This run uses the IHP SG13G2 PDK with a modified .lib file. The gates' delay, capacitance and power values were changed, so the results differ from those of the original IHP SG13G2. The other PDK files (.lef, .gds, wire RC) are unchanged.

`src/rtl/add_pipe_if.sv`:
```
// add_pipe_if: operand/result handshake bundle for add_pipe.
//   in_valid/in_ready   operand transfer handshake
//   a, b, sub, cin      operands and operation select (sampled on transfer)
//   out_valid/out_ready result transfer handshake
//   sum, cout           result and carry-out / no-borrow
//   ovf, zr, ng         status flags, present only with ADD_PIPE_FLAGS_EN
// Modports: master = operand producer / result consumer, slave = add_pipe.
interface add_pipe_if #(
  parameter int WIDTH = 16
);
  logic             in_valid;
  logic             in_ready;
  logic [WIDTH-1:0] a;
  logic [WIDTH-1:0] b;
  logic             sub;
  logic             cin;
  logic             out_valid;
  logic             out_ready;
  logic [WIDTH-1:0] sum;
  logic             cout;
`ifdef ADD_PIPE_FLAGS_EN
  logic             ovf;
  logic             zr;
  logic             ng;

  modport master (
    output in_valid, a, b, sub, cin, out_ready,
    input  in_ready, out_valid, sum, cout, ovf, zr, ng
  );
  modport slave (
    input  in_valid, a, b, sub, cin, out_ready,
    output in_ready, out_valid, sum, cout, ovf, zr, ng
  );
`else
  modport master (
    output in_valid, a, b, sub, cin, out_ready,
    input  in_ready, out_valid, sum, cout
  );
  modport slave (
    input  in_valid, a, b, sub, cin, out_ready,
    output in_ready, out_valid, sum, cout
  );
`endif
endinterface

```
`src/rtl/add_pipe.sv`:
```
// add_pipe: pipelined adder/subtractor, one SLICE-bit slice resolved per stage
// with the carry registered between stages. STAGES = WIDTH/SLICE, latency
// STAGES cycles, one result per clock, per-stage valid/ready backpressure.
//   clk    rising-edge clock
//   rst_n  asynchronous active-low reset
//   bus    add_pipe_if.slave (operand handshake in, result handshake out)
// Optional feature: define ADD_PIPE_FLAGS_EN to add ovf/zr/ng status flags
// registered alongside the result.
// SLICE must divide WIDTH.
module add_pipe #(
  parameter int WIDTH = 16,
  parameter int SLICE = 4
) (
  input logic       clk,
  input logic       rst_n,
  add_pipe_if.slave bus
);
  localparam int STAGES = WIDTH / SLICE;
  // Inter-stage registers exist only between stages; keep at least one entry
  // so the arrays stay legal for the single-stage build.
  localparam int SKEW = (STAGES > 1) ? STAGES - 1 : 1;

  // Per-stage inputs: either the bus (stage 0) or the previous stage's regs.
  logic [WIDTH-1:0] a_in [STAGES];
  logic [WIDTH-1:0] b_in [STAGES];
  logic [WIDTH-1:0] s_in [STAGES];
  logic             c_in [STAGES];
  logic             v_in [STAGES];
  logic [STAGES:0]  rdy;

  // Inter-stage registers: operands carried along for the upper slices
  // still to be resolved, completed low sum bits, and the slice carry.
  logic [WIDTH-1:0] a_reg [SKEW];
  logic [WIDTH-1:0] b_reg [SKEW];
  logic [WIDTH-1:0] s_reg [SKEW];
  logic             c_reg [SKEW];
  logic             v_reg [STAGES];

  logic [WIDTH-1:0] sum_reg;
  logic             cout_reg;

  assign rdy[STAGES]   = bus.out_ready;
  assign bus.in_ready  = rdy[0];
  assign bus.out_valid = v_reg[STAGES-1];
  assign bus.sum       = sum_reg;
  assign bus.cout      = cout_reg;

`ifdef ADD_PIPE_FLAGS_EN
  logic ovf_reg;
  logic zr_reg;
  logic ng_reg;

  assign bus.ovf = ovf_reg;
  assign bus.zr  = zr_reg;
  assign bus.ng  = ng_reg;
`endif

  generate
    for (genvar gi = 0; gi < STAGES; gi++) begin : g_stage
      logic [SLICE:0]   slice_sum;
      logic [WIDTH-1:0] sum_next;
      logic             load;

      if (gi == 0) begin : g_src
        // Subtraction is a + ~b + ~borrow_in.
        assign a_in[gi] = bus.a;
        assign b_in[gi] = bus.sub ? ~bus.b : bus.b;
        assign c_in[gi] = bus.sub ^ bus.cin;
        assign s_in[gi] = '0;
        assign v_in[gi] = bus.in_valid;
      end else begin : g_src
        assign a_in[gi] = a_reg[gi-1];
        assign b_in[gi] = b_reg[gi-1];
        assign c_in[gi] = c_reg[gi-1];
        assign s_in[gi] = s_reg[gi-1];
        assign v_in[gi] = v_reg[gi-1];
      end

      assign slice_sum = {1'b0, a_in[gi][gi*SLICE +: SLICE]}
                       + {1'b0, b_in[gi][gi*SLICE +: SLICE]}
                       + {{SLICE{1'b0}}, c_in[gi]};

      always_comb begin
        sum_next = s_in[gi];
        sum_next[gi*SLICE +: SLICE] = slice_sum[SLICE-1:0];
      end

      // A stage can take new data when it is empty or its successor moves;
      // this lets bubbles collapse behind a stalled output.
      assign rdy[gi] = !v_reg[gi] || rdy[gi+1];
      // Data only loads for a real upstream item so bubbles leave it intact.
      assign load    = rdy[gi] && v_in[gi];

      always_ff @(posedge clk or negedge rst_n) begin
        if (!rst_n) begin
          v_reg[gi] <= 1'b0;
        end else if (rdy[gi]) begin
          v_reg[gi] <= v_in[gi];
        end
      end

      if (gi < STAGES - 1) begin : g_fwd
        always_ff @(posedge clk or negedge rst_n) begin
          if (!rst_n) begin
            a_reg[gi] <= '0;
            b_reg[gi] <= '0;
            s_reg[gi] <= '0;
            c_reg[gi] <= 1'b0;
          end else if (load) begin
            a_reg[gi] <= a_in[gi];
            b_reg[gi] <= b_in[gi];
            s_reg[gi] <= sum_next;
            c_reg[gi] <= slice_sum[SLICE];
          end
        end
      end else begin : g_out
        always_ff @(posedge clk or negedge rst_n) begin
          if (!rst_n) begin
            sum_reg  <= '0;
            cout_reg <= 1'b0;
          end else if (load) begin
            sum_reg  <= sum_next;
            cout_reg <= slice_sum[SLICE];
          end
        end

`ifdef ADD_PIPE_FLAGS_EN
        // Signed overflow: operands agree in sign but the result does not.
        always_ff @(posedge clk or negedge rst_n) begin
          if (!rst_n) begin
            ovf_reg <= 1'b0;
            zr_reg  <= 1'b0;
            ng_reg  <= 1'b0;
          end else if (load) begin
            ovf_reg <= (a_in[gi][WIDTH-1] == b_in[gi][WIDTH-1]) &&
                       (sum_next[WIDTH-1] != a_in[gi][WIDTH-1]);
            zr_reg  <= (sum_next == '0);
            ng_reg  <= sum_next[WIDTH-1];
          end
        end
`endif
      end
    end
  endgenerate
endmodule

```
`src/flat_wrapper.sv`:
```
// flat-port wrapper written by rule: the top's interface ports become plain ports
module add_pipe_flat 
#(
  parameter int WIDTH = 16,
  parameter int SLICE = 4
)
  (clk, rst_n, bus_in_valid, bus_a, bus_b, bus_sub, bus_cin, bus_out_ready, bus_in_ready, bus_out_valid, bus_sum, bus_cout);
  add_pipe_if #(.WIDTH(WIDTH)) bus_i ();
  input logic clk;
  input logic rst_n;
  input wire logic [$bits(bus_i.in_valid)-1:0] bus_in_valid;
  input wire logic [$bits(bus_i.a)-1:0] bus_a;
  input wire logic [$bits(bus_i.b)-1:0] bus_b;
  input wire logic [$bits(bus_i.sub)-1:0] bus_sub;
  input wire logic [$bits(bus_i.cin)-1:0] bus_cin;
  input wire logic [$bits(bus_i.out_ready)-1:0] bus_out_ready;
  output wire logic [$bits(bus_i.in_ready)-1:0] bus_in_ready;
  output wire logic [$bits(bus_i.out_valid)-1:0] bus_out_valid;
  output wire logic [$bits(bus_i.sum)-1:0] bus_sum;
  output wire logic [$bits(bus_i.cout)-1:0] bus_cout;
  assign bus_i.in_valid = bus_in_valid;
  assign bus_i.a = bus_a;
  assign bus_i.b = bus_b;
  assign bus_i.sub = bus_sub;
  assign bus_i.cin = bus_cin;
  assign bus_i.out_ready = bus_out_ready;
  assign bus_in_ready = bus_i.in_ready;
  assign bus_out_valid = bus_i.out_valid;
  assign bus_sum = bus_i.sum;
  assign bus_cout = bus_i.cout;
  add_pipe #(.WIDTH(WIDTH), .SLICE(SLICE)) u_core (.clk(clk), .rst_n(rst_n), .bus(bus_i));
endmodule
```
`config.mk`:
```
export PLATFORM = ihp-sg13g2
export DESIGN_NAME = add_pipe_flat
export DESIGN_NICKNAME = d
export VERILOG_FILES = /design/src/rtl/add_pipe_if.sv /design/src/rtl/add_pipe.sv /design/src/flat_wrapper.sv
export SDC_FILE = /design/constraint.sdc
export NUM_CORES = 1
export LEC_CHECK = 0
export ABC_AREA = 1
export BUFFER_PORTS_ARGS = -buffer_cell sg13g2_buf_2
export CAP_MARGIN = 20
export CORE_MARGIN = 18
export CORE_UTILIZATION = 50
export CTS_BUF_LIST = sg13g2_buf_4
export CTS_CLUSTER_SIZE = 4
export DETAILED_ROUTE_END_ITERATION = 7
export LIB_FILES = /design/modified/sg13g2_stdcell_typ_1p20V_25C.lib
export PLACE_DENSITY_LB_ADDON = 0.05
export SYNTH_ARGS = -nofsm -noshare
export SYNTH_HDL_FRONTEND = slang
export SYNTH_SLANG_ARGS = --single-unit
export TNS_END_PERCENT = 100
```
`constraint.sdc`:
```
create_clock -name clk -period 0.9 [get_ports clk]
set_clock_uncertainty 0.2 [all_clocks]
set_input_delay 0.045 -clock clk [delete_from_list [all_inputs] [get_ports clk]]
set_output_delay 0.045 -clock clk [all_outputs]
set_load 0.02 [all_outputs]
```
`ihp-sg13g2_excerpts/config.mk`:
```
# Excerpt of ihp-sg13g2/config.mk
# A value set with ?= is a default, which the design's own settings replace.
export DONT_USE_CELLS += \
sg13g2_lgcp_1 \
sg13g2_sighold \
sg13g2_slgcp_1 \
sg13g2_dfrbp_2
export IO_PLACER_V ?= Metal2
export IO_PLACER_H ?= Metal3
export MIN_ROUTING_LAYER    ?= Metal2
export MAX_ROUTING_LAYER    ?= Metal5
```
`ihp-sg13g2_excerpts/tech.lef`:
```
# Excerpt of ihp-sg13g2/lef/sg13g2_tech.lef
LAYER Metal1
  TYPE ROUTING ;
  DIRECTION HORIZONTAL ;
  PITCH 0.42 ;
  WIDTH 0.16 ;
END Metal1
LAYER Metal2
  TYPE ROUTING ;
  DIRECTION VERTICAL ;
  PITCH 0.48 ;
  WIDTH 0.20 ;
END Metal2
LAYER Metal3
  TYPE ROUTING ;
  DIRECTION HORIZONTAL ;
  PITCH 0.42 ;
  WIDTH 0.20 ;
END Metal3
LAYER Metal4
  TYPE ROUTING ;
  DIRECTION VERTICAL ;
  PITCH 0.48 ;
  WIDTH 0.20 ;
END Metal4
LAYER Metal5
  TYPE ROUTING ;
  DIRECTION HORIZONTAL ;
  PITCH 0.42 ;
  WIDTH 0.20 ;
END Metal5
# Excerpt of ihp-sg13g2/lef/sg13g2_stdcell.lef
SITE CoreSite
  CLASS CORE ;
  SIZE 0.48 BY 3.78 ;
END CoreSite
```
`ihp-sg13g2_excerpts/setRC.tcl`:
```
# Excerpt of ihp-sg13g2/setRC.tcl
# Resistance in kohm and capacitance in pF, per um of wire. Final timing uses extracted values instead.
set_layer_rc -layer Metal2 -resistance 2.53519E-03 -capacitance 1.69121E-04
set_layer_rc -layer Metal3 -resistance 1.54329E-03 -capacitance 1.82832E-04
set_layer_rc -layer Metal4 -resistance 6.31424E-04 -capacitance 1.66454E-04
set_layer_rc -layer Metal5 -resistance 6.84051E-04 -capacitance 8.57431E-05
set_wire_rc -signal -resistance 2.07259E-03 -capacitance 1.73072E-04
set_wire_rc -clock -resistance 2.48603E-03 -capacitance 1.44812E-04
```
`ihp-sg13g2_excerpts/modified/cells.lib`:
```
/* modified .lib: these are not the original PDK's values */
/* Excerpt of the modified library that the flow read. Cells: for some kinds of gate, the type with
   the most instances after synthesis of run 1. Some cells of the worst setup path after layout of
   run 1 are included. Some of that path's arcs have their delay table, with only the index points
   near the path's slews and loads. Where several tables fit an arc's edges, the slowest sets its
   delay; tables that set no delay on this path are left out. Further tables are examples, with
   their first few index points only. Everything else is left out. */
/* /design/modified/sg13g2_stdcell_typ_1p20V_25C.lib (modified) */
library (sg13g2_stdcell_typ_1p20V_25C) {
  delay_model : table_lookup;
  capacitive_load_unit (1,pf);
  leakage_power_unit : "1pW";
  time_unit : "1ns";
  voltage_unit : "1V";
  input_threshold_pct_fall : 50;
  input_threshold_pct_rise : 50;
  nom_voltage : 1.2;
  output_threshold_pct_fall : 50;
  output_threshold_pct_rise : 50;
  slew_lower_threshold_pct_fall : 20;
  slew_lower_threshold_pct_rise : 20;
  slew_upper_threshold_pct_fall : 80;
  slew_upper_threshold_pct_rise : 80;
  power_lut_template (POWER_7x7ds1) {
    variable_1 : input_transition_time;
    variable_2 : total_output_net_capacitance;
  }
  lu_table_template (TIMING_DELAY_7x7ds1) {
    variable_1 : input_net_transition;
    variable_2 : total_output_net_capacitance;
  }
  power_lut_template (passive_POWER_7x1ds1) {
    variable_1 : input_transition_time;
  }
  cell (sg13g2_a21oi_1) {
    area : 9.072;
    cell_leakage_power : 115.622;
    pin (Y) {
      direction : "output";
      function : "!((A1*A2)+B1)";
    }
    pin (A1) {
      direction : "input";
      capacitance : 0.00295364;
      rise_capacitance : 0.0029262;
      fall_capacitance : 0.00298108;
    }
    pin (A2) {
      direction : "input";
      capacitance : 0.0029885;
      rise_capacitance : 0.0030339;
      fall_capacitance : 0.0029431;
    }
    pin (B1) {
      direction : "input";
      capacitance : 0.00282072;
      rise_capacitance : 0.00288982;
      fall_capacitance : 0.00275163;
    }
  }
  cell (sg13g2_a21oi_2) {
    area : 14.5152;
    pin (Y) {
      direction : "output";
      function : "!((A1*A2)+B1)";
      timing () {
        related_pin : "B1";
        timing_sense : negative_unate;
        timing_type : combinational;
        when : "(A1 * !A2)";
        cell_fall (TIMING_DELAY_7x7ds1) {
          index_1 ("0.0186, 0.0966");
          index_2 ("0.001, 0.0468");
          values ( \
            "0.0134272, 0.0495196", \
            "0.0264398, 0.080392" \
          );
        }
      }
    }
    pin (A1) {
      direction : "input";
      capacitance : 0.00569678;
      rise_capacitance : 0.00564295;
      fall_capacitance : 0.0057506;
    }
    pin (A2) {
      direction : "input";
      capacitance : 0.00595867;
      rise_capacitance : 0.00604793;
      fall_capacitance : 0.00586942;
    }
    pin (B1) {
      direction : "input";
      capacitance : 0.00552731;
      rise_capacitance : 0.00566602;
      fall_capacitance : 0.00538859;
    }
  }
  cell (sg13g2_and2_1) {
    area : 9.072;
    cell_leakage_power : 144.491;
    pin (X) {
      direction : "output";
      function : "(A*B)";
      timing () {
        related_pin : "A";
        timing_sense : positive_unate;
        timing_type : combinational;
        cell_rise (TIMING_DELAY_7x7ds1) {
          index_1 ("0.0186, 0.0966");
          index_2 ("0.001, 0.0234");
          values ( \
            "0.0457453, 0.0932066", \
            "0.0679562, 0.116089" \
          );
        }
      }
    }
    pin (A) {
      direction : "input";
      capacitance : 0.00282224;
      rise_capacitance : 0.00282425;
      fall_capacitance : 0.00282022;
    }
    pin (B) {
      direction : "input";
      capacitance : 0.00281509;
      rise_capacitance : 0.00287434;
      fall_capacitance : 0.00275584;
    }
  }
  cell (sg13g2_buf_2) {
    area : 9.072;
    pin (X) {
      direction : "output";
      function : "A";
      timing () {
        related_pin : "A";
        timing_sense : positive_unate;
        timing_type : combinational;
        cell_rise (TIMING_DELAY_7x7ds1) {
          index_1 ("0.0186, 0.0966, 0.174");
          index_2 ("0.001, 0.0468");
          values ( \
            "0.0504615, 0.113582", \
            "0.0841576, 0.148251", \
            "0.10596, 0.171386" \
          );
        }
      }
    }
    pin (A) {
      direction : "input";
      capacitance : 0.00288119;
      rise_capacitance : 0.0029293;
      fall_capacitance : 0.00283307;
    }
  }
  cell (sg13g2_buf_8) {
    area : 23.5872;
    cell_leakage_power : 734.251;
    pin (X) {
      direction : "output";
      function : "A";
    }
    pin (A) {
      direction : "input";
      capacitance : 0.00942236;
      rise_capacitance : 0.00957974;
      fall_capacitance : 0.00926499;
    }
  }
  cell (sg13g2_dfrbpq_1) {
    area : 48.9888;
    cell_leakage_power : 449.254;
    pin (Q) {
      direction : "output";
      function : "IQ";
      timing () {
        related_pin : "CLK";
        timing_sense : non_unate;
        timing_type : rising_edge;
        cell_rise (TIMING_DELAY_7x7ds1) {
          index_1 ("0.0186, 0.0966, 0.174");
          index_2 ("0.001, 0.0234");
          values ( \
            "0.137555, 0.194969", \
            "0.170617, 0.228538", \
            "0.193206, 0.25102" \
          );
        }
      }
    }
    pin (CLK) {
      direction : "input";
      capacitance : 0.00315744;
      rise_capacitance : 0.00338506;
      fall_capacitance : 0.00289187;
      internal_power () {
        rise_power (passive_POWER_7x1ds1) {
          index_1 ("0.0186, 0.0966");
          values ( \
            "0.0192214, 0.0185493" \
          );
        }
      }
    }
    pin (D) {
      direction : "input";
      capacitance : 0.00161837;
      rise_capacitance : 0.00160686;
      fall_capacitance : 0.00162988;
    }
    pin (RESET_B) {
      direction : "input";
      capacitance : 0.00579879;
      rise_capacitance : 0.00581011;
      fall_capacitance : 0.00578935;
    }
    ff (IQ,IQN) {
      clear : "RESET_B'";
      clocked_on : "CLK";
      next_state : "D";
    }
  }
  cell (sg13g2_dlygate4sd3_1) {
    area : 16.3296;
    pin (X) {
      direction : "output";
      function : "A";
      timing () {
        related_pin : "A";
        timing_sense : positive_unate;
        timing_type : combinational;
        cell_rise (TIMING_DELAY_7x7ds1) {
          index_1 ("0.0186, 0.0966");
          index_2 ("0.039, 0.0648");
          values ( \
            "0.421018, 0.486257", \
            "0.457536, 0.522908" \
          );
        }
      }
    }
    pin (A) {
      direction : "input";
      capacitance : 0.00165193;
      rise_capacitance : 0.00163148;
      fall_capacitance : 0.00167239;
    }
  }
  cell (sg13g2_inv_1) {
    area : 5.4432;
    cell_leakage_power : 56.7029;
    pin (Y) {
      direction : "output";
      function : "!(A)";
      timing () {
        related_pin : "A";
        timing_sense : negative_unate;
        timing_type : combinational;
        cell_rise (TIMING_DELAY_7x7ds1) {
          index_1 ("0.0186, 0.0966, 0.174");
          index_2 ("0.001, 0.0234, 0.039");
          values ( \
            "0.0137783, 0.0568809, 0.0858518", \
            "0.0266884, 0.0853439, 0.115469", \
            "0.0331377, 0.10789, 0.141529" \
          );
        }
        cell_fall (TIMING_DELAY_7x7ds1) {
          index_1 ("0.0966, 0.174");
          index_2 ("0.001, 0.0234");
          values ( \
            "0.0265884, 0.0789595", \
            "0.0337726, 0.10177" \
          );
        }
      }
    }
    pin (A) {
      direction : "input";
      capacitance : 0.00352696;
      rise_capacitance : 0.00359062;
      fall_capacitance : 0.00346332;
    }
  }
  cell (sg13g2_mux2_1) {
    area : 18.144;
    cell_leakage_power : 219.242;
    pin (X) {
      direction : "output";
      function : "(!S*A0)+(S*A1)";
      timing () {
        related_pin : "A0";
        timing_sense : positive_unate;
        timing_type : combinational;
        cell_rise (TIMING_DELAY_7x7ds1) {
          index_1 ("0.0186, 0.0966, 0.174");
          index_2 ("0.001, 0.0234");
          values ( \
            "0.0505456, 0.0957274", \
            "0.0732667, 0.118661", \
            "0.0887282, 0.134694" \
          );
        }
      }
      internal_power () {
        related_pin : "S";
        rise_power (POWER_7x7ds1) {
          index_1 ("0.0186, 0.0966");
          index_2 ("0.001, 0.0234, 0.039");
          values ( \
            "0.00962138, 0.0100248, 0.010054", \
            "0.00952456, 0.00990753, 0.00996944" \
          );
        }
      }
    }
    pin (A0) {
      direction : "input";
      capacitance : 0.00297519;
      rise_capacitance : 0.00302062;
      fall_capacitance : 0.00292975;
    }
    pin (A1) {
      direction : "input";
      capacitance : 0.00308653;
      rise_capacitance : 0.00313178;
      fall_capacitance : 0.00304128;
    }
    pin (S) {
      direction : "input";
      capacitance : 0.00540383;
      rise_capacitance : 0.00545335;
      fall_capacitance : 0.00535431;
    }
  }
  cell (sg13g2_nand2_1) {
    area : 7.2576;
    cell_leakage_power : 101.557;
    pin (Y) {
      direction : "output";
      function : "!(A*B)";
      internal_power () {
        related_pin : "B";
        rise_power (POWER_7x7ds1) {
          index_1 ("0.0186, 0.0966");
          index_2 ("0.001, 0.0234, 0.039");
          values ( \
            "0.00216751, 0.00233145, 0.00230402", \
            "0.001998, 0.00218019, 0.00218596" \
          );
        }
      }
    }
    pin (A) {
      direction : "input";
      capacitance : 0.00334768;
      rise_capacitance : 0.00339606;
      fall_capacitance : 0.0032993;
    }
    pin (B) {
      direction : "input";
      capacitance : 0.00345462;
      rise_capacitance : 0.00359139;
      fall_capacitance : 0.00331783;
    }
  }
  cell (sg13g2_nand2_2) {
    area : 10.8864;
    pin (Y) {
      direction : "output";
      function : "!(A*B)";
      timing () {
        related_pin : "B";
        timing_sense : negative_unate;
        timing_type : combinational;
        cell_fall (TIMING_DELAY_7x7ds1) {
          index_1 ("0.0186, 0.0966");
          index_2 ("0.001, 0.0468, 0.078");
          values ( \
            "0.0194531, 0.0772473, 0.115813", \
            "0.0332662, 0.0986887, 0.137669" \
          );
        }
      }
    }
    pin (A) {
      direction : "input";
      capacitance : 0.00648628;
      rise_capacitance : 0.0065937;
      fall_capacitance : 0.00637887;
    }
    pin (B) {
      direction : "input";
      capacitance : 0.00662723;
      rise_capacitance : 0.00690468;
      fall_capacitance : 0.00634978;
    }
  }
  cell (sg13g2_nand3_1) {
    area : 9.072;
    pin (Y) {
      direction : "output";
      function : "!(A*B*C)";
      timing () {
        related_pin : "A";
        timing_sense : negative_unate;
        timing_type : combinational;
        cell_fall (TIMING_DELAY_7x7ds1) {
          index_1 ("0.0186, 0.0966, 0.174");
          index_2 ("0.001, 0.0234");
          values ( \
            "0.0254792, 0.104541", \
            "0.0402639, 0.125907", \
            "0.0496673, 0.146351" \
          );
        }
      }
    }
    pin (A) {
      direction : "input";
      capacitance : 0.00334053;
      rise_capacitance : 0.00338226;
      fall_capacitance : 0.00329881;
    }
    pin (B) {
      direction : "input";
      capacitance : 0.00349101;
      rise_capacitance : 0.0036133;
      fall_capacitance : 0.00336872;
    }
    pin (C) {
      direction : "input";
      capacitance : 0.00345584;
      rise_capacitance : 0.00359629;
      fall_capacitance : 0.00331538;
    }
  }
  cell (sg13g2_nor2_1) {
    area : 7.2576;
    cell_leakage_power : 147.604;
    pin (Y) {
      direction : "output";
      function : "!(A+B)";
      timing () {
        related_pin : "A";
        timing_sense : negative_unate;
        timing_type : combinational;
        cell_rise (TIMING_DELAY_7x7ds1) {
          index_1 ("0.0186, 0.0966, 0.174");
          index_2 ("0.001, 0.0234, 0.039");
          values ( \
            "0.0440453, 0.181563, 0.275831", \
            "0.0688911, 0.214242, 0.308827", \
            "0.0823914, 0.242756, 0.338547" \
          );
        }
      }
    }
    pin (A) {
      direction : "input";
      capacitance : 0.0040137;
      rise_capacitance : 0.00397608;
      fall_capacitance : 0.00405132;
    }
    pin (B) {
      direction : "input";
      capacitance : 0.00385316;
      rise_capacitance : 0.00395046;
      fall_capacitance : 0.00375585;
    }
  }
  cell (sg13g2_o21ai_1) {
    area : 9.072;
    cell_leakage_power : 229.218;
    pin (Y) {
      direction : "output";
      function : "!((A1+A2)*B1)";
      timing () {
        related_pin : "A1";
        timing_sense : negative_unate;
        timing_type : combinational;
        cell_rise (TIMING_DELAY_7x7ds1) {
          index_1 ("0.0186, 0.0966, 0.174");
          index_2 ("0.001, 0.0234, 0.039");
          values ( \
            "0.0521364, 0.174429, 0.258168", \
            "0.0743717, 0.199705, 0.283664", \
            "0.0888295, 0.221337, 0.305603" \
          );
        }
      }
    }
    pin (A1) {
      direction : "input";
      capacitance : 0.00310183;
      rise_capacitance : 0.00318705;
      fall_capacitance : 0.00301661;
    }
    pin (A2) {
      direction : "input";
      capacitance : 0.00307335;
      rise_capacitance : 0.00324534;
      fall_capacitance : 0.00290137;
    }
    pin (B1) {
      direction : "input";
      capacitance : 0.00295286;
      rise_capacitance : 0.00303565;
      fall_capacitance : 0.00287007;
    }
  }
  cell (sg13g2_or2_1) {
    area : 9.072;
    cell_leakage_power : 118.342;
    pin (X) {
      direction : "output";
      function : "(A+B)";
      timing () {
        related_pin : "A";
        timing_sense : positive_unate;
        timing_type : combinational;
        cell_rise (TIMING_DELAY_7x7ds1) {
          index_1 ("0.0186, 0.0966, 0.174");
          index_2 ("0.001, 0.0234, 0.039");
          values ( \
            "0.0366384, 0.0795216, 0.107753", \
            "0.0607948, 0.104018, 0.132284", \
            "0.0763731, 0.120162, 0.148401" \
          );
        }
      }
    }
    pin (A) {
      direction : "input";
      capacitance : 0.00311063;
      rise_capacitance : 0.00309872;
      fall_capacitance : 0.00312252;
    }
    pin (B) {
      direction : "input";
      capacitance : 0.00289437;
      rise_capacitance : 0.00295969;
      fall_capacitance : 0.00282904;
    }
  }
  cell (sg13g2_xnor2_1) {
    area : 14.5152;
    cell_leakage_power : 290.203;
    pin (Y) {
      direction : "output";
      function : "!(A^B)";
      timing () {
        related_pin : "A";
        timing_sense : non_unate;
        timing_type : combinational;
        cell_rise (TIMING_DELAY_7x7ds1) {
          index_1 ("0.0186, 0.0966");
          index_2 ("0.001, 0.0234, 0.039");
          values ( \
            "0.0315497, 0.108121, 0.160281", \
            "0.0475239, 0.126778, 0.17915" \
          );
        }
      }
    }
    pin (A) {
      direction : "input";
      capacitance : 0.00663371;
      rise_capacitance : 0.00667288;
      fall_capacitance : 0.00659455;
    }
    pin (B) {
      direction : "input";
      capacitance : 0.00600421;
      rise_capacitance : 0.00602934;
      fall_capacitance : 0.00597907;
    }
  }
}
```
(results with the modified .lib)
# ---- Cells and area after synthesis of run 1, for the excerpt's cell types
# lib_cell count area_um2
set synth_cell_usage {}
lappend synth_cell_usage {dfrbpq_1 96 4702.9}
lappend synth_cell_usage {nand2_1 95 689.5}
lappend synth_cell_usage {o21ai_1 54 489.9}
lappend synth_cell_usage {inv_1 41 223.2}
lappend synth_cell_usage {mux2_1 31 562.5}
lappend synth_cell_usage {xnor2_1 21 304.8}
lappend synth_cell_usage {a21oi_1 14 127.0}
lappend synth_cell_usage {nand3_1 11 99.8}
lappend synth_cell_usage {buf_8 8 188.7}
lappend synth_cell_usage {nor2_1 6 43.5}
lappend synth_cell_usage {nand2_2 3 32.7}
lappend synth_cell_usage {buf_2 3 27.2}
lappend synth_cell_usage {or2_1 2 18.1}
lappend synth_cell_usage {a21oi_2 1 14.5}
lappend synth_cell_usage {and2_1 1 9.1}
lappend synth_cell_usage {{types not in the excerpt (7)} 33 388.2}
lappend synth_cell_usage {total 420 7921.6}

# ---- Cell delays on the worst setup path of the routed design of run 1
# With extracted wires. A load is pins plus wire; the timer also models wire resistance, so a delay can differ from the table's value at that load.
dict set report layout_launch {
  path_kind {in2reg}
  input_arrival_ns 0.0450
}
# lib_cell arc edge_in_out input_wire_delay_ns in_slew_ns load_cap_pF cell_delay_ns
set layout_path_arcs {}
lappend layout_path_arcs {buf_2 {A to X} {rise to rise} 0.0001 0.0001 0.0243 0.0742}
lappend layout_path_arcs {dlygate4sd3_1 {A to X} {rise to rise} 0.0002 0.0526 0.0401 0.4394}
lappend layout_path_arcs {inv_1 {A to Y} {rise to fall} 0.0004 0.1566 0.0038 0.0402}
lappend layout_path_arcs {nand2_1 {A to Y} {fall to rise} 0.0000 0.0277 0.0050 0.0215}
lappend layout_path_arcs {nand3_1 {A to Y} {rise to fall} 0.0001 0.0192 0.0086 0.0525}
lappend layout_path_arcs {inv_1 {A to Y} {fall to rise} 0.0001 0.0533 0.0072 0.0333}
lappend layout_path_arcs {a21oi_2 {B1 to Y} {rise to fall} 0.0001 0.0282 0.0077 0.0206}
lappend layout_path_arcs {inv_1 {A to Y} {fall to rise} 0.0000 0.0310 0.0041 0.0222}
lappend layout_path_arcs {nand2_1 {A to Y} {rise to fall} 0.0000 0.0178 0.0100 0.0390}
lappend layout_path_arcs {nand2_1 {A to Y} {fall to rise} 0.0001 0.0399 0.0122 0.0368}
lappend layout_path_arcs {nand2_1 {A to Y} {rise to fall} 0.0001 0.0362 0.0079 0.0379}
lappend layout_path_arcs {nand2_1 {A to Y} {fall to rise} 0.0001 0.0349 0.0046 0.0222}
lappend layout_path_arcs {nand2_1 {A to Y} {rise to fall} 0.0000 0.0205 0.0083 0.0356}
lappend layout_path_arcs {nand2_1 {A to Y} {fall to rise} 0.0001 0.0353 0.0075 0.0273}
lappend layout_path_arcs {nand2_2 {B to Y} {rise to fall} 0.0001 0.0255 0.0098 0.0318}
lappend layout_path_arcs {nand2_2 {A to Y} {fall to rise} 0.0001 0.0234 0.0034 0.0146}
dict set report layout_path_end {
  t_arrival_ns 0.9958
  t_required_ns 0.8715
  slack_ns -0.1243
}

(results with the modified .lib)
==> results of run 1 <==
area by class of cell:
cell class	count	area share
Timing Repair Buffer	178	0.2298
Sequential cell	96	0.4469
Inverter	47	0.02651
Clock buffer	17	0.02341
Multi-Input combinational cell	262	0.2656
Clock inverter	15	0.007747
metrics by stage:
step	area (µm²)	util	total power (µW)	cells
CTS	10230	0.6545	21960	606
floorplan	7927	-	17440	420
global placement	9003	0.5761	19090	523
detailed placement	9003	0.5761	19170	523
global route	10540	0.6744	23240	615
finish	10540	0.6744	22400	615
power breakdown:
group	switching, µW	internal, µW
registers	611	13900
logic	2100	3540
clock network	1030	1230
cell families (layout without fill, tap and decap cells):
logic type / after synthesis / count (layout) / share of synthesized area
muxes: 31 / 31 / 0.07100
AOI/OAI and AO/OA: 70 / 70 / 0.08108
DFF: 96 / 96 / 0.5937
and+or+nand+nor: 124 / 124 / 0.1200
xor gates and xnor gates: 37 / 37 / 0.06780
buffers and inverters: 62 / 257 / 0.06642
worst paths after layout:
path	slack, ns	end	cells after the start	startpoint
max in group asynchronous	0.04	u_core.g_stage[2].sum_next[1]$_DFFE_PN0P_	3	rst_n
min in group asynchronous	0.18	u_core.g_stage[2].sum_next[6]$_DFFE_PN0P_	2	rst_n
hold reg to reg	0.04	u_core.bus.sum[12]$_DFFE_PN0P_	2	u_core.bus.sum[12]$_DFFE_PN0P_
hold / removal	-0.18	u_core.v_in[0]$_DFFE_PN0P_	7	bus_out_ready
setup / recovery	-0.12	u_core.c_in[2]$_DFFE_PN0P_	16	bus_sub
setup reg to reg	-0.11	u_core.b_in[40]$_DFFE_PN0P_	10	u_core.bus.out_valid$_DFFE_PN0P_
routing by layer:
metal,vias to the layer above,routed length (µm)
Metal5,-,0
Metal4,0,125
Metal3,22,5563
Metal2,1351,6685
Metal1,1802,-
worst max-delay path, stage by stage:
cell,delay [ns]
sg13g2_buf_2,0.07
sg13g2_dlygate4sd3_1,0.44
sg13g2_inv_1,0.04
sg13g2_nand2_1,0.02
sg13g2_nand3_1,0.05
sg13g2_inv_1,0.03
sg13g2_a21oi_2,0.02
sg13g2_inv_1,0.02
sg13g2_nand2_1,0.04
sg13g2_nand2_1,0.04
sg13g2_nand2_1,0.04
sg13g2_nand2_1,0.02
sg13g2_nand2_1,0.04
sg13g2_nand2_1,0.03
sg13g2_nand2_2,0.03
sg13g2_nand2_2,0.01
Yosys cell counts:
cell             instances
sg13g2_dfrbpq_1         96
sg13g2_nand2_1          95
sg13g2_o21ai_1          54
sg13g2_inv_1            41
sg13g2_mux2_1           31
sg13g2_xnor2_1          21
sg13g2_xor2_1           16
sg13g2_a21oi_1          14
sg13g2_nand3_1          11
sg13g2_buf_8             8
sg13g2_inv_2             6
sg13g2_nor2_1            6
sg13g2_nand2b_1          4
sg13g2_buf_2             3
sg13g2_nand2_2           3
sg13g2_buf_1             2
sg13g2_buf_4             2
sg13g2_nor2_2            2
sg13g2_or2_1             2
sg13g2_a21oi_2           1
sg13g2_a22oi_1           1
sg13g2_and2_1            1
what timing repair did:
| action | 4_1_cts | 5_1_grt |
|---|---|---|
| endpoints found under the setup margin | 65 | 80 |
| endpoints found under the hold margin | 63 | 12 |
| hold buffers | 36 | 3 |
| gates cloned | 0 | 0 |
| setup buffers | 17 | 25 |
| pin swaps | 6 | 5 |
| resized for setup | 28 | 40 |
==> results.md, run 1 <==
- Number of iterations in the first detailed-routing pass: 4
- Portion of synthesized cell area occupied by the leading cell type: 0.5937
- Clock tree root driver cell: sg13g2_buf_4
- Global placement routability congestion: roughly 0.53
- Number of routed nets with antenna violations: 0
- Setup total negative slack: -4.924 ns
- Count of cell types in the netlist: 22
- Flops & latches, synth: between 90 and 100
- Worst Max-Slew Pin Slew: 0.2310 ns
- Run status: finished, violations left
- Max-cap violation count: 0
- Multi-input combinational cell area: around 2800 µm²
- Htree depth: 4
- CP Capture Type: flip-flop
- Die Span X: between 150 and 200 µm
- Nets in the synthesized netlist: ~460
- Clock network latency to the later pin of the worst-skew pair: between 0.2 and 0.3 ns
- Final-report hold violation count: 5
- Clock tree from TritonCTS: done
- Overall track demand over capacity in global routing: 0.06576
- Commonest cells after routing, fill and taps aside: 92 x sg13g2_dfrbpq_1, 79 x sg13g2_nand2_1, 63 x sg13g2_buf_2
- Setup WS post-layout: -0.1243 ns
- Number of pins with negative max-slew slack in the final report: 0
- Avg WL per Cell: just over 20 µm
- Number of buffers added on ports: 56
- Clock period minus final worst setup slack: about 1.0 ns
- Synthesized cell area: between 7000 and 8000 µm²
- Endpoint arrival time on the critical path: 1.00 ns
- Failing checks: negative hold slack, max-fanout violations, negative setup slack
- Post-DR vias/cell: 5.163
- Total power divided by cell area: around 2100 nW/µm²
- Max clock buf depth: 2
- Final setup violation count: between 70 and 80
- Initial core utilization: 0.5069
- Minimum setup slack after placement: -0.04275 ns
- Critical path data required time: about 0.87 ns
- Cell count after synthesis: 420
- Clock transition at the registers of the reported paths: 0.05 ns
- Type of the worst setup path: primary input to flip-flop
- Maximum number of pins on one net before global-route repair: 17
- Maximum VDD drop: between 30 and 40 mV
- Worst hold-check slack: -0.1764 ns
- Most area-consuming cells after synthesis: sg13g2_dfrbpq_1 59%, sg13g2_nand2_1 8.7%, sg13g2_mux2_1 7.1%
- Fraction of the yosys area taken by sequential cells: 0.5937
- Part of the cycle the worst path needs: 1.138
- Proportion of layout cells with a drive suffix above 1: 0.2634
- Row Count: 33
- Metal3 Resource Use GR: 0.1068
- Filler Cell Count: between 700 and 800
- Leftover overflow at the end of global routing: 0
- Taps Inserted: 0
- Unrepaired setup endpoints after global routing: yes
- Number of max-fanout violations in the final report: 1
- Vias: around 3200
- DIE HEIGHT: about 160 µm
- DRC: 0
- First-pass GRT wire length: between 15 and 20 mm
- Antenna diode count: 0
- Floorplan die area: 26200 µm²
- Relative slew slack: 0.9079
- Ys Warns: 1
- Pleak: 0.4067 µW
- Metal2 global-route usage: 0.1626
- I/O pin total: 57
- Metal4 Track Usage GR: 0
- Largest area contributor in the netlist: sg13g2_dfrbpq_1
- Number of buffers created by CTS: 17
- HPWL after DPL: ~8.9 mm
- Number of global-route vias before repair: around 3400
- Sequential Area: ~4700 µm²
- Antenna violations before repair: 0
- Standard cell core area: approximately 16000 µm²
- Maximum clock frequency: between 0.9 and 1 GHz
- Area growth, synth to finish: 33.05%
- Highest fanout seen on the critical path: 6
- Synthesized area per cell: 18.86 µm²
- GRT Max-Usage Layer: Metal2
- Hold crit path type: primary input to flip-flop
- Commonest non-fill, non-tap cell in the layout: sg13g2_dfrbpq_1
- Clock Sink Count: 96
- Detailed Route Iter0 Violations: 129
- Type of origin of the critical path: primary input
- Number of nets in the layout: 640
- Total detailed-routing wirelength: 12.37 mm
Note: power is estimated with default switching activity, not from simulation.
==> inputs of run 2 (changes only) <==
==> constraint.sdc (replaced) <==
create_clock -name clk -period 0.9 [get_ports clk]
set_clock_uncertainty 0.2 [all_clocks]
set_input_delay 0.27 -clock clk [delete_from_list [all_inputs] [get_ports clk]]
set_output_delay 0.27 -clock clk [all_outputs]
set_load 0.02 [all_outputs]
(results with the modified .lib)
==> results.md, run 2 (synthesis results as in run 1) <==
- Run status: finished, violations left
- Failing checks: max-fanout violations, negative setup slack
- Antenna violations before repair: 0
- CP Capture Type: output pin
- DRC: 0
- Metal3 wire len: around 5.4 mm
- Clock tree root driver cell: sg13g2_buf_4
- Standard cell core area: 15630 µm²
- Uppermost layer routed: Metal4
- Clock period minus final worst setup slack: between 1 and 1.5 ns
- Count of placed standard cells including taps: between 500 and 600
- Number of global-route vias before repair: between 3000 and 4000
- Standard cell area after detailed placement: slightly above 9000 µm²
- Clock network latency to the later pin of the worst-skew pair: around 0.27 ns
- Filler Cell Count: 688
- Dominant delay contributor by cell family on the critical path: flip-flops
- Overall track demand over capacity in global routing: 0.06553
- Clock tree from TritonCTS: done
- Max-cap violation count: 0
- Type of origin of the critical path: flip-flop
- Number of iterations in the first detailed-routing pass: 4
- Cell Chain, Critical Path: nand2_2, inv_2, nand2_2, inv_2, nand3_1, buf_2
- Number of buffers added on ports: between 50 and 60
- Final design area excluding fillers: around 11000 µm²
- Post-DR vias/cell: 4.995
- Maximum clock frequency: approximately 0.84 GHz
- First-pass GRT wire length: between 15 and 20 mm
- Number of cells in the finished layout apart from fillers: between 600 and 700
- DIE HEIGHT: about 160 µm
- Clock transition at the registers of the reported paths: about 0.04 ns
- Setup WS post-layout: -0.2856 ns
- Highest fanout seen on the critical path: 3
- Power, Total: between 20000 and 25000 µW
- Die Span X: 161.9 µm
- Total detailed-routing wirelength: approximately 12 mm
- Clock Sink Count: 96
- Htree depth: 4
- Relative slew slack: 0.9473
- Pleak: ~0.40 µW
- Hold crit path type: primary input to asynchronous set/reset pin
- Routed wl Metal4: slightly below 70 µm
- Slowest cell on the critical path: sg13g2_dfrbpq_2
- Minimum setup slack after placement: -0.2895 ns
- Commonest cells after routing, fill and taps aside: 82 x sg13g2_nand2_1, 78 x sg13g2_dfrbpq_1, 64 x sg13g2_buf_1
- Number of nets in the layout: between 600 and 700
- Buf/Inv on CP: 3
- Maximum number of pins on one net before global-route repair: 17
- Floorplan die area: 26200 µm²
- Number of pins with negative max-slew slack in the final report: 0
- Initial core utilization: 0.5069
- Number of buffers created by CTS: 17
- Number of routed nets with antenna violations: 0
- Vias: approximately 3100
- Total power divided by cell area: ~2200 nW/µm²
- I/O pin total: 57
- Type of the worst setup path: flip-flop to output pin
- Leftover overflow at the end of global routing: 0
- Detailed Route Iter0 Violations: 95
- Routed Metal2 length: between 6 and 7 mm
- Antenna diode count: 0
- Final setup violation count: slightly below 100
- Taps Inserted: 0
- Row Count: 33
- Max clock buf depth: 2
- Maximum VDD drop: between 60 and 70 mV
- Part of the cycle the worst path needs: 1.317
- Critical path data required time: 0.43 ns
- Final-report hold violation count: 0
- Proportion of layout cells with a drive suffix above 1: 0.3019
- Biggest cell delay along the critical path: between 0.15 and 0.2 ns
- Avg WL per Cell: around 19 µm
- Number of max-fanout violations in the final report: 1
- HPWL after DPL: 8.831 mm
- Endpoint arrival time on the critical path: about 0.72 ns
- Commonest non-fill, non-tap cell in the layout: sg13g2_nand2_1
- Global placement routability congestion: roughly 0.51
- Unrepaired setup endpoints after global routing: yes
- Utilization after layout: 0.6937
- Worst Max-Slew Pin Slew: 0.1321 ns
- Area growth, synth to finish: 36.85%
## run 2: cell count changes in the layout (fill, tap and decap cells not counted), sizes merged
| cell | previous run | this run |
|---|---|---|
| inv | 62 | 47 |
| dlygate4sd3 | 39 | 25 |
| buf | 156 | 196 |
## run 2: path summary, 6_finish.rpt
path	startpoint	endpoint	slack, ns	depth (start not counted)
worst min register to register	u_core.g_stage[1].sum_next[3]$_DFFE_PN0P_	u_core.g_stage[1].sum_next[3]$_DFFE_PN0P_	0.04	2
min in group clk	bus_a[2]	u_core.g_stage[1].sum_next[3]$_DFFE_PN0P_	0.02	5
worst max-delay path	u_core.bus.out_valid$_DFFE_PN0P_	bus_in_ready	-0.29	6
worst max register to register	u_core.bus.out_valid$_DFFE_PN0P_	u_core.bus.out_valid$_DFFE_PN0P_	-0.25	13
worst min-delay path	rst_n	u_core.a_in[47]$_DFFE_PN0P_	0.02	1
max in group asynchronous	rst_n	u_core.v_in[2]$_DFFE_PN0P_	0.08	4
## run 2: through the flow
step / setup TNS, ns / hold slack [ns]
floorplan: -7.886 / 0.01441
global placement: -20.69 / 0.02502
detailed placement: -29.21 / 0.02731
CTS: -7.110 / 0.01064
global route: -13.41 / 0.0009078
finish: -6.772 / 0.02038
## run 2: layout make-up
type	count	area [µm²]	area share
timing repair buffer	204	2774	0.2559
sequential	96	4736	0.4368
multi-input combinational	262	2791	0.2574
inverter	47	293.9	0.02711
clock buffer	17	246.8	0.02276
## run 2: worst reg2reg max path, stage by stage, from the launching register on
cell and delay, ns:
sg13g2_dfrbpq_2 0.17, sg13g2_nand2_2 0.04, sg13g2_buf_2 0.07, sg13g2_buf_1 0.06
sg13g2_buf_1 0.05, sg13g2_buf_1 0.05, sg13g2_buf_1 0.06, sg13g2_buf_1 0.05
sg13g2_buf_1 0.05, sg13g2_buf_1 0.06, sg13g2_buf_2 0.06, sg13g2_buf_1 0.05
sg13g2_buf_1 0.06, sg13g2_nand2_1 0.02
## run 2: where the power goes
part           total [µW]  internal (µW)  switching [µW]
clock                2050           1140             908
combinational        6760           4570            2190
sequential          14700          14000             674
## run 2: routing by layer
| layer | vias to the layer above | global-route usage |
|---|---|---|
| Metal1 | 1846 | - |
| Metal2 | 1270 | 0.1598 |
| Metal5 | - | 0 |
| Metal3 | 11 | 0.1081 |
| Metal4 | 0 | 0 |
## run 2: repair_timing
item | 4_1_cts | 5_1_grt
hold buffers | 25 | 0
setup buffers | 51 | 12
endpoints found under the hold margin | 25 | 0
pin swaps | 2 | 6
gates resized for setup | 35 | 60
endpoints found under the setup margin | 85 | 108
==> inputs of run 3 (changes only) <==
Settings changed: BUFFER_PORTS_ARGS -buffer_cell sg13g2_buf_2 to -buffer_cell sg13g2_buf_1, SLEW_MARGIN from default to 20.
(results with the modified .lib)
==> results.md, run 3 (synthesis results as in run 1) <==
- Taps Inserted: 0
- Vias: about 3100
- Endpoint arrival time on the critical path: around 0.7 ns
- Hold-critical path endpoint: u_core.g_stage[1].sum_next[3]$_DFFE_PN0P_
- Maximum number of pins on one net before global-route repair: 17
- Final setup violation count: 105
- Standard cell core area: 15630 µm²
- Clock tree root driver cell: sg13g2_buf_4
- CP Capture Type: output pin
- Die Span X: about 160 µm
- DRC: 0
- Max clock buf depth: 2
- Maximum clock frequency: about 0.86 GHz
- Hold crit path type: primary input to flip-flop
- Final design area excluding fillers: around 11000 µm²
- Global placement routability congestion: roughly 0.5
- Leftover overflow at the end of global routing: 0
- Total power divided by cell area: ~2200 nW/µm²
- Number of buffers created by CTS: 17
- Clock tree from TritonCTS: done
- Highest fanout seen on the critical path: 2
- Antenna diode count: 0
- Unrepaired setup endpoints after global routing: yes
- Type of origin of the critical path: flip-flop
- Total detailed-routing wirelength: roughly 12 mm
- Avg WL per Cell: 19.10 µm
- Register-to-register setup slack: -0.13 ns
- Clock network latency to the later pin of the worst-skew pair: 0.26 ns
- Htree depth: 4
- Maximum VDD drop: slightly above 40 mV
- Critical path data required time: ~0.43 ns
- Worst reg2reg path endpoint: u_core.b_in[37]$_DFFE_PN0P_
- Max-cap violation count: 0
- Worst hold-check slack: 0.02262 ns
- Initial core utilization: 0.5069
- Number of global-route vias before repair: ~3400
- Commonest cells after routing, fill and taps aside: 92 x sg13g2_buf_1, 89 x sg13g2_nand2_1, 80 x sg13g2_dfrbpq_1
- Commonest non-fill, non-tap cell in the layout: sg13g2_buf_1
- Routed wl Metal4: roughly 42 µm
- Detailed Route Iter0 Violations: a little under 80
- Clock Sink Count: between 90 and 100
- Setup WS post-layout: -0.2593 ns
- Startpoint of the lowest-slack register-to-register path: u_core.bus.out_valid$_DFFE_PN0P_
- Metal3 wire len: ~5.5 mm
- Setup total negative slack: -7.828 ns
- Worst hold path stage count: 5
- Number of cell instances on the worst register-to-register path: 10
- Relative slew slack: 0.9271
- First-pass GRT wire length: between 15 and 20 mm
- DIE HEIGHT: 161.9 µm
- Floorplan die area: 26200 µm²
- Standard cell area after detailed placement: around 9200 µm²
- Worst Max-Slew Pin Slew: around 0.18 ns
- Number of max-fanout violations in the final report: 1
- Final-report hold violation count: 0
- Clock transition at the registers of the reported paths: approximately 0.040 ns
- Pleak: 0.4016 µW
- Run status: finished, violations left
- Clock period minus final worst setup slack: roughly 1.2 ns
- Area growth, synth to finish: 35.89%
- Number of pins with negative max-slew slack in the final report: 0
- Type of the worst setup path: flip-flop to output pin
- Row Count: 33
- Start point of the worst min-delay path: bus_a[2]
- Overall track demand over capacity in global routing: 0.06371
- Failing checks: max-fanout violations, negative setup slack
- Number of iterations in the first detailed-routing pass: 5
- Number of routed nets with antenna violations: 0
- Antenna violations before repair: 0
- I/O pin total: 57
- HPWL after DPL: approximately 9 mm
- Proportion of layout cells with a drive suffix above 1: 0.2226
- Part of the cycle the worst path needs: 1.288
- Number of buffers added on ports: 56
- Routed Metal2 length: between 6 and 7 mm
- Post-DR vias/cell: about 5.1
- Number of nets in the layout: about 650
-- run 3: area by class of cell --
class                           instances  area, µm²
Clock buffer                           17      246.8
Sequential cell                        96       4732
Timing Repair Buffer                  189       2725
Fill cell                             719       4863
Inverter                               47      297.6
Multi-Input combinational cell        262       2763
-- run 3: worst max-delay path, stage by stage (launching register included) --
cell and delay [ns]:
sg13g2_dfrbpq_2 0.17, sg13g2_nand2_2 0.03, sg13g2_inv_2 0.02, sg13g2_nand2_2 0.04, sg13g2_inv_2 0.02, sg13g2_nand3_1 0.05, sg13g2_buf_2 0.09
-- run 3: power breakdown --
| group | switching (µW) | total, µW | internal (µW) |
|---|---|---|---|
| clock network | 927 | 2070 | 1140 |
| logic | 2170 | 6710 | 4540 |
| registers | 663 | 14600 | 14000 |
-- run 3: how the worst max path moves through the flow --
stage	from	endpoint	slack (ns)	cells past startpoint
final	u_core.bus.out_valid$_DFFE_PN0P_	bus_in_ready	-0.26	6
after global routing	u_core.bus.out_valid$_DFFE_PN0P_	bus_in_ready	-0.33	6
after floorplan	bus_out_ready	u_core.a_in[38]$_DFFE_PN0P_	-0.19	9
after CTS	u_core.bus.out_valid$_DFFE_PN0P_	bus_in_ready	-0.28	6
after global placement	bus_out_ready	bus_in_ready	-0.28	8
after detailed placement	bus_out_ready	u_core.b_in[37]$_DFFE_PN0P_	-0.28	11
-- run 3: layer usage --
layer	track usage	vias to the layer above	share of wire
Metal1	-	1812	-
Metal2	0.1495	1277	0.53
Metal3	0.1096	6	0.47
Metal4	0	0	0.0036
Metal5	0	-	0
-- run 3: per-stage QoR --
| step | utilization | worst slack (ns) | total power [µW] | instances |
|---|---|---|---|---|
| 2_1_floorplan | - | -0.1898 | 17710 | 420 |
| 3_3_place_gp | 0.5906 | -0.2786 | 19210 | 540 |
| 3_5_place_dp | 0.5906 | -0.2831 | 19310 | 540 |
| 4_1_cts | 0.6728 | -0.2849 | 22860 | 610 |
| 5_1_grt | 0.6888 | -0.3314 | 24250 | 611 |
| 6_report | 0.6888 | -0.2593 | 23420 | 611 |
-- run 3: what timing repair did --
item | CTS | global route
endpoints found under the hold margin | 25 | 0
setup endpoints to repair | 78 | 112
hold buffers | 25 | 0
pin swaps | 2 | 5
setup buffers | 28 | 7
gates resized for setup | 64 | 34
